$ cat config.mk
export PLATFORM = ihp-sg13g2
export DESIGN_NAME = serial_word_collector
export DESIGN_NICKNAME = d
export VERILOG_FILES = /design/src/rtl/serial_word_collector.sv
export SDC_FILE = /design/constraint.sdc
export NUM_CORES = 1
export LEC_CHECK = 0
export BUFFER_PORTS_ARGS = -buffer_cell sg13g2_buf_2
export CELL_PAD_IN_SITES_DETAIL_PLACEMENT = 1
export CELL_PAD_IN_SITES_GLOBAL_PLACEMENT = 1
export CORE_UTILIZATION = 40
export DETAILED_ROUTE_END_ITERATION = 8
export GPL_TIMING_DRIVEN = 0
export PLACE_DENSITY_LB_ADDON = 0.1
export RECOVER_POWER = 100
export SYNTH_ARGS = -nofsm -noshare
export SYNTH_HDL_FRONTEND = slang
export SYNTH_SLANG_ARGS = --single-unit
$ cat constraint.sdc
create_clock -name clk -period 1.3 [get_ports clk]
set_input_delay 0.26 -clock clk [delete_from_list [all_inputs] [get_ports clk]]
set_output_delay 0.26 -clock clk [all_outputs]
set_load 0.02 [all_outputs]
$ cat src/rtl/serial_word_collector.sv
// Serial-to-parallel word collector: gathers one bit per handshake into WIDTH-bit
// words and presents them on a registered valid/ready port with a one-word pending buffer.
module serial_word_collector #(
  parameter int WIDTH     = 8,
  parameter bit MSB_FIRST = 1'b0
) (
  input  logic                     clk,
  input  logic                     reset,
  input  logic                     bit_in,
  input  logic                     bit_valid,
  output logic                     bit_ready,
  input  logic                     start,
  output logic [WIDTH-1:0]         word_out,
  output logic                     word_valid,
  input  logic                     word_ready,
  output logic [$clog2(WIDTH):0]   bit_count,
  output logic                     abort
);

  localparam int CW = $clog2(WIDTH) + 1;

  // Handshakes: a transfer happens on a rising edge where valid && ready are
  // both high; valid never waits on ready, and data is held while valid && !ready.

  logic [WIDTH-1:0] shreg;
  logic [WIDTH-1:0] next_word;
  logic [CW-1:0]    base;
  logic             pending;
  logic             accept;
  logic             restart;
  logic             out_free;
  logic             drain;
  logic             complete;
  int               pos;

  assign bit_ready = !reset && !pending;
  assign accept    = bit_valid && bit_ready;
  assign restart   = start && (bit_count != '0);
  assign out_free  = !word_valid || word_ready;
  assign drain     = word_valid && word_ready;

  // A start bit (or the first bit after a transfer) begins from an empty word.
  always_comb begin
    base      = start ? '0 : bit_count;
    pos       = MSB_FIRST ? (WIDTH - 1 - int'(base)) : int'(base);
    next_word = (base == '0) ? '0 : shreg;
    for (int i = 0; i < WIDTH; i++) begin
      if (i == pos) next_word[i] = bit_in;
    end
    complete  = accept && (base == CW'(WIDTH - 1));
  end

  always_ff @(posedge clk) begin
    if (reset) begin
      shreg      <= '0;
      bit_count  <= '0;
      pending    <= 1'b0;
      word_out   <= '0;
      word_valid <= 1'b0;
      abort      <= 1'b0;
    end else begin
      abort <= accept && restart;
      if (pending) begin
        // No bits are accepted while pending, so only the drain can move state.
        if (drain) begin
          word_out  <= shreg;
          pending   <= 1'b0;
          bit_count <= '0;
        end
      end else if (complete) begin
        if (out_free) begin
          word_out   <= next_word;
          word_valid <= 1'b1;
          bit_count  <= '0;
        end else begin
          shreg     <= next_word;
          pending   <= 1'b1;
          bit_count <= CW'(WIDTH);
        end
      end else begin
        if (accept) begin
          shreg     <= next_word;
          bit_count <= base + CW'(1);
        end
        if (drain) word_valid <= 1'b0;
      end
    end
  end

endmodule
==> results of run 1 <==
[layout by cell type, fill, tap and decap left out]
cell type and instances:
and2_1 4, inv_1 7, nor2_1 11, a22oi_1 1
mux2_1 4, a21oi_2 2, buf_2 15, nand2_1 17
nor4_2 2, tiehi 23, dfrbpq_1 22, o21ai_1 11
xnor2_1 2, a21oi_1 23, buf_8 4, inv_4 1
nor4_1 1, nor3_1 7, a21o_1 7, nor3_2 1
and3_1 4, buf_1 21, buf_4 11, nand2b_1 4
nand3b_1 1, a221oi_1 7, dfrbpq_2 1, nor2b_1 4
nor2_2 2, nand2_2 1, nor2b_2 1, and2_2 1
nand4_1 1, nand3_1 8
[through the flow]
step                      cell area [um^2]  hold WS [ns]  instances  util [%]  TNS (ns)
after global placement                2940         0.283        211      46.3         0
after detailed placement              3030         0.290        223      47.6     -2.73
final                                 3180         0.251        232      49.9         0
after global routing                  3180         0.246        232      49.9   -0.0256
after CTS                             3140         0.251        230      49.4         0
after floorplan                       2770         0.288        192         -         0
[cell families (layout without fill, tap and decap cells)]
family / Yosys count / in the layout / synth area share, %
xor gates and xnor gates: 2 / 2 / 1.11
and+or+nand+nor: 70 / 70 / 23.6
other: 1 / 23 / 0.278
AOI/OAI and AO/OA: 51 / 51 / 20.6
buffers and inverters: 19 / 59 / 8.47
muxes: 4 / 4 / 2.78
DFF: 23 / 23 / 43.1
[registers in the layout, summed over array words and instances (netlist names)]
register and count:
shreg 8, pending 1, word_valid 1, abort 1
word_out 8, bit_count 4
[synthesized netlist by cell type (all sizes together), types with 7 or more instances]
library cell   n
nand2         18
a221oi         7
a21o           7
buf           12
nand3          8
a21oi         25
nor3           8
nor2          13
dfrbpq        23
inv            7
o21ai         11
[critical path, cell delays in order (launching register included)]
cell and delay (ns):
dfrbpq_1 0.19, buf_8 0.08, buf_4 0.10, nor2_2 0.13, and2_1 0.16, nand3_1 0.10
buf_4 0.12, a21o_1 0.12, a21oi_1 0.10
[power by group]
group / internal, uW / switching (uW)
logic: 37.5 / 62.7
clock network: 145 / 169
registers: 961 / 3.47
total: 1140 / 235
[how the worst max path moves through the flow]
| stage | slack [ns] | end | start | cells after the start |
|---|---|---|---|---|
| after floorplan | 0.21 | word_out[7] | bit_count[1] | 7 |
| after detailed placement | -0.17 | word_out[1] | start | 10 |
| after global placement | 0.08 | word_out[3] | word_ready | 6 |
| final | 0.07 | word_out[4] | pending | 8 |
| after global routing | -0.02 | word_out[4] | pending | 8 |
| after CTS | 0.02 | word_out[7] | bit_count[0] | 8 |
[timing repair]
item / 4_1_cts / 5_1_grt
cloned: 0 / 0
endpoints found under the setup margin: 13 / 19
setup buffers: 1 / 2
pin swaps: 1 / 1
resized for setup: 5 / 12
[per-layer routing]
metal	GRT usage, %	part of all wire, %	wire (um)
Metal2	17.3	56	3410
Metal3	9.53	41	2480
Metal4	0.105	3.1	187
Metal5	0	0.34	21
[area by class of cell]
| class | instances | share of cell area [%] |
|---|---|---|
| Clock inverter | 1 | 0.171 |
| Clock buffer | 5 | 2.28 |
| Sequential cell | 23 | 35.5 |
| Inverter | 7 | 1.37 |
| Multi-Input combinational cell | 127 | 40.6 |
| Timing Repair Buffer | 34 | 9.19 |
| Buffer | 12 | 5.60 |
| Tie cell | 23 | 5.25 |
==> metrics.csv, run 1 <==
stage;metric;value;unit
status;status;complete, no violations;
grt;antenna_found_initial;0;
worst_hold_path;whs_endpoint;pending;
clocking;cts-root-buf;buf_4;
yosys;synthCells;170;
cells_and_area;area_growth;21.6;%
cells_and_area;fin_nets;239;
worst_hold_path;hold_class;input pin to flip-flop;
sta;finalCriticalPeriod;1.23;ns
die;initial_utilization;41.1;%
grt;grt_pass1_vias;1477;
detailed_routing;ant_nets;0;
die;ios;21;
critical_path;end_kind;flip-flop;
sta;finalHoldViolations;0;
placement;place_congestion;0.471;
critical_path;cp_max_fo;8;
clocking;ctsHoldBuffers;0;
placement;pre_cts_ws;-0.169;ns
die;coreArea;0.00636;mm^2
sta;setup_viol;0;
grt;track_usage;6.47;%
sta;max_slew_margin;91.2;%
pwr;p_per_area;434;mW/mm^2
clocking;cts_buffers;5;
yosys;synth_cell_types;31;
sta;worst_slack;0.0697;ns
sta;max_freq;0.813;GHz
clocking;clkSlewWorstSetupHoldPaths;0.04;ns
detailed_routing;vias_per_cell;6.13;
cells_and_area;multi_input_area;0.00129;mm^2
grt;grt_pass1_wl;9660;um
pwr;vdd_ir_drop_max;5.20;mV
flow_run;max_cap_violations;0;
detailed_routing;first_iter_violations;141;
yosys;synth-seq-cells;23;
detailed_routing;wirelength;6090;um
sta;fin_crit_sh;94.6;%
clocking;clk_path_buf_depth;2;
detailed_routing;dr_total_vias;1422;
sta;worst_slew_pin_slew;0.219;ns
cells_and_area;nFillCells;471;
detailed_routing;drt_drc_violations_left;0;
yosys;syn_area;0.00261;mm^2
yosys;synth_seq_area_share;43.1;%
clocking;clock_latency;0.20;ns
cells_and_area;layout-drive-gt1-share;18.1;%
yosys;ys_warn_count;1;
yosys;ys.flop_type;dfrbpq_1;
pwr;finalPower;1380;uW
cells_and_area;diodes;0;
yosys;syn_avg_cell_area;15.4;um^2
sta;final_max_slew_viol_count;0;
pwr;leakagePower;0.189;uW
placement;port_buffers;19;
yosys;synthTopCellsByArea;dfrbpq_1 43%, a21oi_1 8.0%, nand2_1 4.7%;
yosys;synth_top_area_share;43.1;%
detailed_routing;drtPass1Iterations;4;
detailed_routing;wl_per_cell;26.3;um
die;fp.dieH;116;um
critical_path;arrival;1.29;ns
clocking;cts.sinks;23;
die;dieWidth;116;um
critical_path;ff2ff_path_depth;8;
critical_path;r2r_start;pending;
critical_path;required;1.36;ns
clocking;cts_max_level;2;
critical_path;r2r_slack;0.07;ns
critical_path;critPathKind;flip-flop to flip-flop;
cells_and_area;regArea;0.00113;mm^2
placement;dp_hpwl;4690;um
clocking;cts_tree;done;
sta;skew;0.00784;ns
grt;grt-ovfl-total;0;
worst_hold_path;holdCritStartpoint;word_ready;
critical_path;startpoint_type;flip-flop;
die;rows;21;
critical_path;r2r_end;word_out[4];
sta;fanout_violations;0;
yosys;synth_top_area_cell;dfrbpq_1;
die;die_area;0.0134;mm^2
grt;grt_max_degree;9;
worst_hold_path;min_path_cells;2;
die;tapCellCount;0;
Power figures use the tool's default switching activity.
==> run 2, diff against run 1 <==
- CORE_ASPECT_RATIO: default -> 1.5
- clock period: 1.3 -> 1.5 ns (I/O delays scaled with it)
==> metrics.csv, run 2 (synthesized netlist as in run 1, its figures left out) <==
stage;metric;value;unit;change
detailed_routing;wirelength;6200;um;was 6090 um
cells_and_area;diodes;0;;unchanged
die;coreArea;0.00617;mm^2;was 0.00636 mm^2
cells_and_area;area_growth;17.8;%;was 21.6%
die;die_area;0.0135;mm^2;was 0.0134 mm^2
critical_path;arrival;1.44;ns;was 1.29 ns
critical_path;cp_max_fo;8;;unchanged
clocking;cts_buffers;5;;unchanged
cells_and_area;final_cell_mix;26 x buf_1, 23 x a21oi_1, 23 x dfrbpq_1, 23 x tiehi, 17 x nand2_1;;was 23 x a21oi_1, 23 x tiehi, 22 x dfrbpq_1
clocking;clk_path_buf_depth;2;;unchanged
critical_path;r2r_start;pending;;unchanged
clocking;cts_max_level;2;;unchanged
grt;antenna_found_initial;0;;unchanged
cells_and_area;final_common_cell;buf_1;;
die;rows;25;;was 21
sta;max_slew_margin;87.1;%;was 91.2%
sta;fin_crit_sh;91.5;%;was 94.6%
placement;dp_hpwl;4950;um;was 4690 um
status;status;complete, no violations;;unchanged
grt;grt_pass1_vias;1517;;was 1,477
detailed_routing;first_iter_violations;73;;was 141
sta;worst_slew_pin_slew;0.322;ns;was 0.219 ns
grt;grt_max_degree;9;;unchanged
sta;final_max_slew_viol_count;0;;unchanged
sta;setup_viol;0;;unchanged
clocking;cts.sinks;23;;unchanged
detailed_routing;wl_per_cell;27.1;um;was 26.3 um
sta;fanout_violations;0;;unchanged
pwr;vdd_ir_drop_max;2.20;mV;was 5.20 mV
sta;finalHoldViolations;0;;unchanged
critical_path;crit_start;pending;;unchanged
detailed_routing;ant_nets;0;;unchanged
clocking;clock_latency;0.19;ns;was 0.20 ns
grt;grt_pass1_wl;10100;um;was 9660 um
clocking;cts_tree;done;;unchanged
clocking;cts-root-buf;buf_4;;unchanged
worst_hold_path;min_path_cells;2;;unchanged
flow_run;max_cap_violations;0;;unchanged
detailed_routing;drtPass1Iterations;4;;unchanged
die;initial_utilization;42.4;%;was 41.1%
placement;place_congestion;0.468;;was 0.471
cells_and_area;fin_nets;236;;was 239
clocking;clkSlewWorstSetupHoldPaths;0.05;ns;was 0.04 ns
pwr;p_per_area;383;mW/mm^2;was 434 mW/mm^2
placement;port_buffers;19;;unchanged
worst_hold_path;whs_endpoint;pending;;unchanged
cells_and_area;nFillCells;451;;was 471
sta;max_freq;0.729;GHz;was 0.813 GHz
die;fp.dieH;134;um;was 116 um
critical_path;ff2ff_path_depth;9;;was 8
detailed_routing;vias_per_cell;6.18;;was 6.13
die;tapCellCount;0;;unchanged
sta;rsz0062_at_grt;no;;
sta;skew;0.00443;ns;was 0.00784 ns
grt;track_usage;6.91;%;was 6.47%
placement;placed_area;0.00303;mm^2;unchanged
critical_path;r2r_slack;0.13;ns;was 0.07 ns
detailed_routing;dr_total_vias;1416;;was 1,422
critical_path;critPathKind;flip-flop to flip-flop;;unchanged
detailed_routing;drt_drc_violations_left;0;;unchanged
clocking;ctsHoldBuffers;0;;unchanged
cells_and_area;largestRegisters;shreg x8, word_out x8, bit_count x4;;unchanged
die;ios;21;;unchanged
critical_path;required;1.57;ns;was 1.36 ns
pwr;finalPower;1180;uW;was 1380 uW
sta;hold_ws;0.282;ns;was 0.251 ns
critical_path;end_kind;flip-flop;;unchanged
sta;finalCriticalPeriod;1.37;ns;was 1.23 ns
critical_path;startpoint_type;flip-flop;;unchanged
grt;grt-ovfl-total;0;;unchanged
worst_hold_path;hold_class;input pin to flip-flop;;unchanged
cells_and_area;final_cell_area;0.00308;mm^2;was 0.00318 mm^2
cells_and_area;layout-drive-gt1-share;12.2;%;was 18.1%
worst_hold_path;holdCritStartpoint;word_ready;;unchanged
critical_path;r2r_end;word_out[3];;was word_out[4]
die;dieWidth;101;um;was 116 um
pwr;leakagePower;0.182;uW;was 0.189 uW
-- run 2: changes by cell type in the layout (fill, tap and decap cells not counted), sizes merged --
| cell | previous run | this run |
|---|---|---|
| buf | 51 | 48 |
-- run 2: layer usage --
metal	routed length, um	GRT usage, %	vias to the layer above
Metal5	0	0	-
Metal2	3360	20.1	640
Metal3	2460	9.18	64
Metal1	-	-	712
Metal4	382	0.148	0
-- run 2: report_power, final --
group | total (uW) | internal (uW) | switching, uW
Sequential | 835 | 833 | 2.39
Combinational | 80.8 | 28.1 | 52.7
Clock | 263 | 125 | 138
-- run 2: critical path: stages (launching register included) --
cell and delay, ns:
dfrbpq_1 0.19, buf_8 0.08, buf_2 0.12, and3_1 0.14, buf_1 0.11, buf_4 0.15, a21oi_2 0.06, buf_2 0.14
a221oi_1 0.14, nor2b_1 0.12
-- run 2: final cells by class --
class	count	area [um^2]	area share, %
flip-flops and latches	23	1130	36.6
inverters	7	43.5	1.42
plain buffers	12	161	5.25
clock inverters	1	5.44	0.177
repair buffers	31	247	8.02
clock buffers	5	72.6	2.36
multi-input cells	127	1250	40.7
tie cells	23	167	5.42
-- run 2: worst max path at each step --
stage               slack (ns)     endpoint
finish                    0.13  word_out[3]
detailed placement       -0.15  word_out[3]
global placement          0.21  word_out[3]
CTS                       0.04  word_out[3]
global route             0.004  word_out[3]
floorplan                 0.41  word_out[7]
-- run 2: through the flow --
stage	util (%)	cells	TNS [ns]	setup WS (ns)
after detailed placement	49.1	223	-0.619	-0.153
final	49.9	229	0	0.128
after CTS	50.5	229	0	0.0391
after global placement	47.7	211	0	0.212
after floorplan	-	192	0	0.412
after global routing	49.9	229	0	0.00438
-- run 2: timing repair --
| action | in CTS | in global routing |
|---|---|---|
| setup buffers | 0 | 0 |
| endpoints found under the hold margin | 0 | 0 |
| setup endpoints to repair | 2 | 2 |
| resized for setup | 2 | 3 |
==> run 3, diff against run 2 <==
- CORE_UTILIZATION: 40 -> 27
==> metrics.csv, run 3 (synthesized netlist as in run 1, its figures left out) <==
stage;metric;value;unit;change
clocking;clkSlewWorstSetupHoldPaths;0.05;ns;about the same
die;die_area;0.0179;mm^2;was 0.0135 mm^2
die;coreArea;0.00934;mm^2;was 0.00617 mm^2
clocking;ctsHoldBuffers;0;;unchanged
critical_path;startpoint_type;input pin;;was flip-flop
clocking;cts_tree;done;;unchanged
die;initial_utilization;28.0;%;was 42.4%
placement;port_buffers;19;;unchanged
cells_and_area;largestRegisters;shreg x8, word_out x8, bit_count x4;;unchanged
clocking;clk_path_buf_depth;2;;unchanged
sta;hold_ws;0.287;ns;was 0.282 ns
cells_and_area;diodes;0;;unchanged
die;dieWidth;115;um;was 101 um
die;fp.dieH;155;um;was 134 um
detailed_routing;dr_total_vias;1377;;was 1,416
clocking;cts_max_level;2;;unchanged
critical_path;cp_max_fo;8;;unchanged
sta;finalHoldViolations;0;;unchanged
sta;fin_crit_sh;93.0;%;was 91.5%
critical_path;arrival;1.48;ns;was 1.44 ns
critical_path;critPathMaxStageDelay;0.24;ns;was 0.19 ns
sta;final_max_slew_viol_count;0;;unchanged
clocking;cts.sinks;23;;unchanged
die;rows;31;;was 25
placement;place_congestion;0.455;;was 0.468
grt;grt-ovfl-total;0;;unchanged
detailed_routing;vias_per_cell;6.01;;was 6.18
pwr;p_per_area;387;mW/mm^2;was 383 mW/mm^2
pwr;p_seq_share;70.4;%;was 70.8%
detailed_routing;dr_wl_metal4;150;um;was 382 um
cells_and_area;final_common_cell;buf_1;;unchanged
cells_and_area;final_cell_mix;28 x buf_1, 24 x a21oi_1, 23 x dfrbpq_1, 23 x tiehi, 17 x nand2_1;;was 26 x buf_1, 23 x a21oi_1, 23 x dfrbpq_1, 23 x tiehi, 17 x nand2_1
clocking;cts_setup_buffers;0;;unchanged
pwr;vdd_ir_drop_max;2.48;mV;was 2.20 mV
flow_run;max_cap_violations;0;;unchanged
detailed_routing;wirelength;6290;um;was 6200 um
sta;fanout_violations;0;;unchanged
die;ios;21;;unchanged
clocking;cts-root-buf;buf_4;;unchanged
detailed_routing;drtPass1Iterations;4;;unchanged
detailed_routing;wl_per_cell;27.4;um;was 27.1 um
sta;rsz0062_at_grt;no;;unchanged
die;tapCellCount;0;;unchanged
pwr;leakagePower;0.377;uW;was 0.182 uW
sta;max_freq;0.717;GHz;was 0.729 GHz
placement;dp_hpwl;5060;um;was 4950 um
pwr;swShare;16.9;%;was 16.4%
detailed_routing;drt-metal2-wl;3670;um;was 3360 um
critical_path;crit_chain;buf_8 -> buf_1 -> inv_4 -> buf_1 -> and3_1 -> buf_8 -> a21oi_1 -> o21ai_1 -> mux2_1;;was buf_8 -> buf_2 -> and3_1 -> buf_1 -> buf_4 -> a21oi_2 -> buf_2 -> a221oi_1 -> nor2b_1
cells_and_area;post-route-util;32.8;%;was 49.9%
placement;pre_cts_ws;-0.149;ns;was -0.153 ns
sta;worst_slew_pin_slew;0.336;ns;was 0.322 ns
pwr;power_frac_comb;6.7;%;was 6.9%
sta;setup_viol;0;;unchanged
cells_and_area;fin_nets;236;;unchanged
worst_hold_path;hold_class;input pin to flip-flop;;unchanged
sta;finalCriticalPeriod;1.40;ns;was 1.37 ns
grt;grt_pass1_vias;1494;;was 1,517
grt;track_usage;5.11;%;was 6.91%
pwr;clock_power_share;22.9;%;was 22.3%
cells_and_area;area_growth;17.2;%;was 17.8%
sta;skew;0.00817;ns;was 0.00443 ns
grt;grt_pass1_wl;10100;um;about the same
detailed_routing;routed.top_layer;Metal4;;unchanged
detailed_routing;ant_nets;0;;unchanged
clocking;clock_latency;0.20;ns;was 0.19 ns
critical_path;end_kind;flip-flop;;unchanged
sta;fin_tns_setup;0;ns;unchanged
grt;grt_max_degree;9;;unchanged
detailed_routing;first_iter_violations;89;;was 73
sta;worst_slack;0.104;ns;was 0.128 ns
critical_path;critPathKind;input pin to flip-flop;;was flip-flop to flip-flop
grt;antenna_found_initial;0;;unchanged
sta;max_slew_margin;86.6;%;was 87.1%
cells_and_area;layout-drive-gt1-share;11.4;%;was 12.2%
cells_and_area;nFillCells;716;;was 451
detailed_routing;wl_metal3;2470;um;was 2460 um
critical_path;slowest_stage;a21oi_1;;was dfrbpq_1
clocking;cts_buffers;5;;unchanged
detailed_routing;drt_drc_violations_left;0;;unchanged
pwr;internal-power;985;uW;was 986 uW
status;status;complete, no violations;;unchanged
critical_path;required;1.58;ns;was 1.57 ns
pwr;p_sw;200;uW;was 193 uW
==> run 3: cell types whose count changed in the layout (fill, tap and decap cells not counted) <==
cell | previous run | this run
buf_1 | 26 | 28
buf_4 | 9 | 7
a21oi_1 | 23 | 24
a21oi_2 | 2 | 1
nor2_1 | 13 | 12
nor2_2 | 0 | 1
==> run 3: layer usage <==
layer,GRT usage (%),up-vias
Metal4,0,0
Metal5,0,-
Metal1,-,711
Metal3,6.77,23
Metal2,14.9,643
==> run 3: worst paths after layout <==
kind	from	cells past startpoint	slack [ns]	end
hold reg to reg	word_out[5]	2	0.29	word_out[5]
setup reg to reg	pending	9	0.11	word_out[3]
hold / removal	word_ready	2	0.29	pending
setup / recovery	start	9	0.10	shreg[0]
==> run 3: what timing repair did <==
item	4_1_cts	5_1_grt
pin swaps	0	0
setup endpoints to repair	2	1
gates resized for setup	2	1
==> run 3: final cells by class <==
type,instances,area (um^2),share of cell area [%]
inverters,7,43.5,1.42
clock inverters,1,5.44,0.178
tie cells,23,167,5.45
repair buffers,31,240,7.82
plain buffers,12,154,5.04
flip-flops and latches,23,1130,36.8
clock buffers,5,72.6,2.37
multi-input cells,127,1250,40.9
==> run 3: through the flow <==
| stage | cell area [um^2] | total power, uW | std cells |
|---|---|---|---|
| after floorplan | 2770 | 897 | 192 |
| after global routing | 3060 | 1230 | 229 |
| after global placement | 2940 | 921 | 211 |
| final | 3060 | 1190 | 229 |
| after detailed placement | 3030 | 926 | 223 |
| after CTS | 3110 | 1200 | 229 |
==> run 3: power by group through the flow <==
stage | logic, uW | clock network [uW] | registers, uW
3_5_place_dp | 79.9 | 0 | 846
4_1_cts | 80.2 | 287 | 834
2_1_floorplan | 49.9 | 0 | 847
3_3_place_gp | 75.1 | 0 | 846
6_report | 79.3 | 272 | 834
5_1_grt | 89.0 | 309 | 833
==> run 3: worst max-delay path: cells and delay by family <==
family	cells	cell delay (ns)
buffers and inverters	5	0.55
AOI/OAI and AO/OA	2	0.35
muxes	1	0.15
and+or+nand+nor	1	0.12
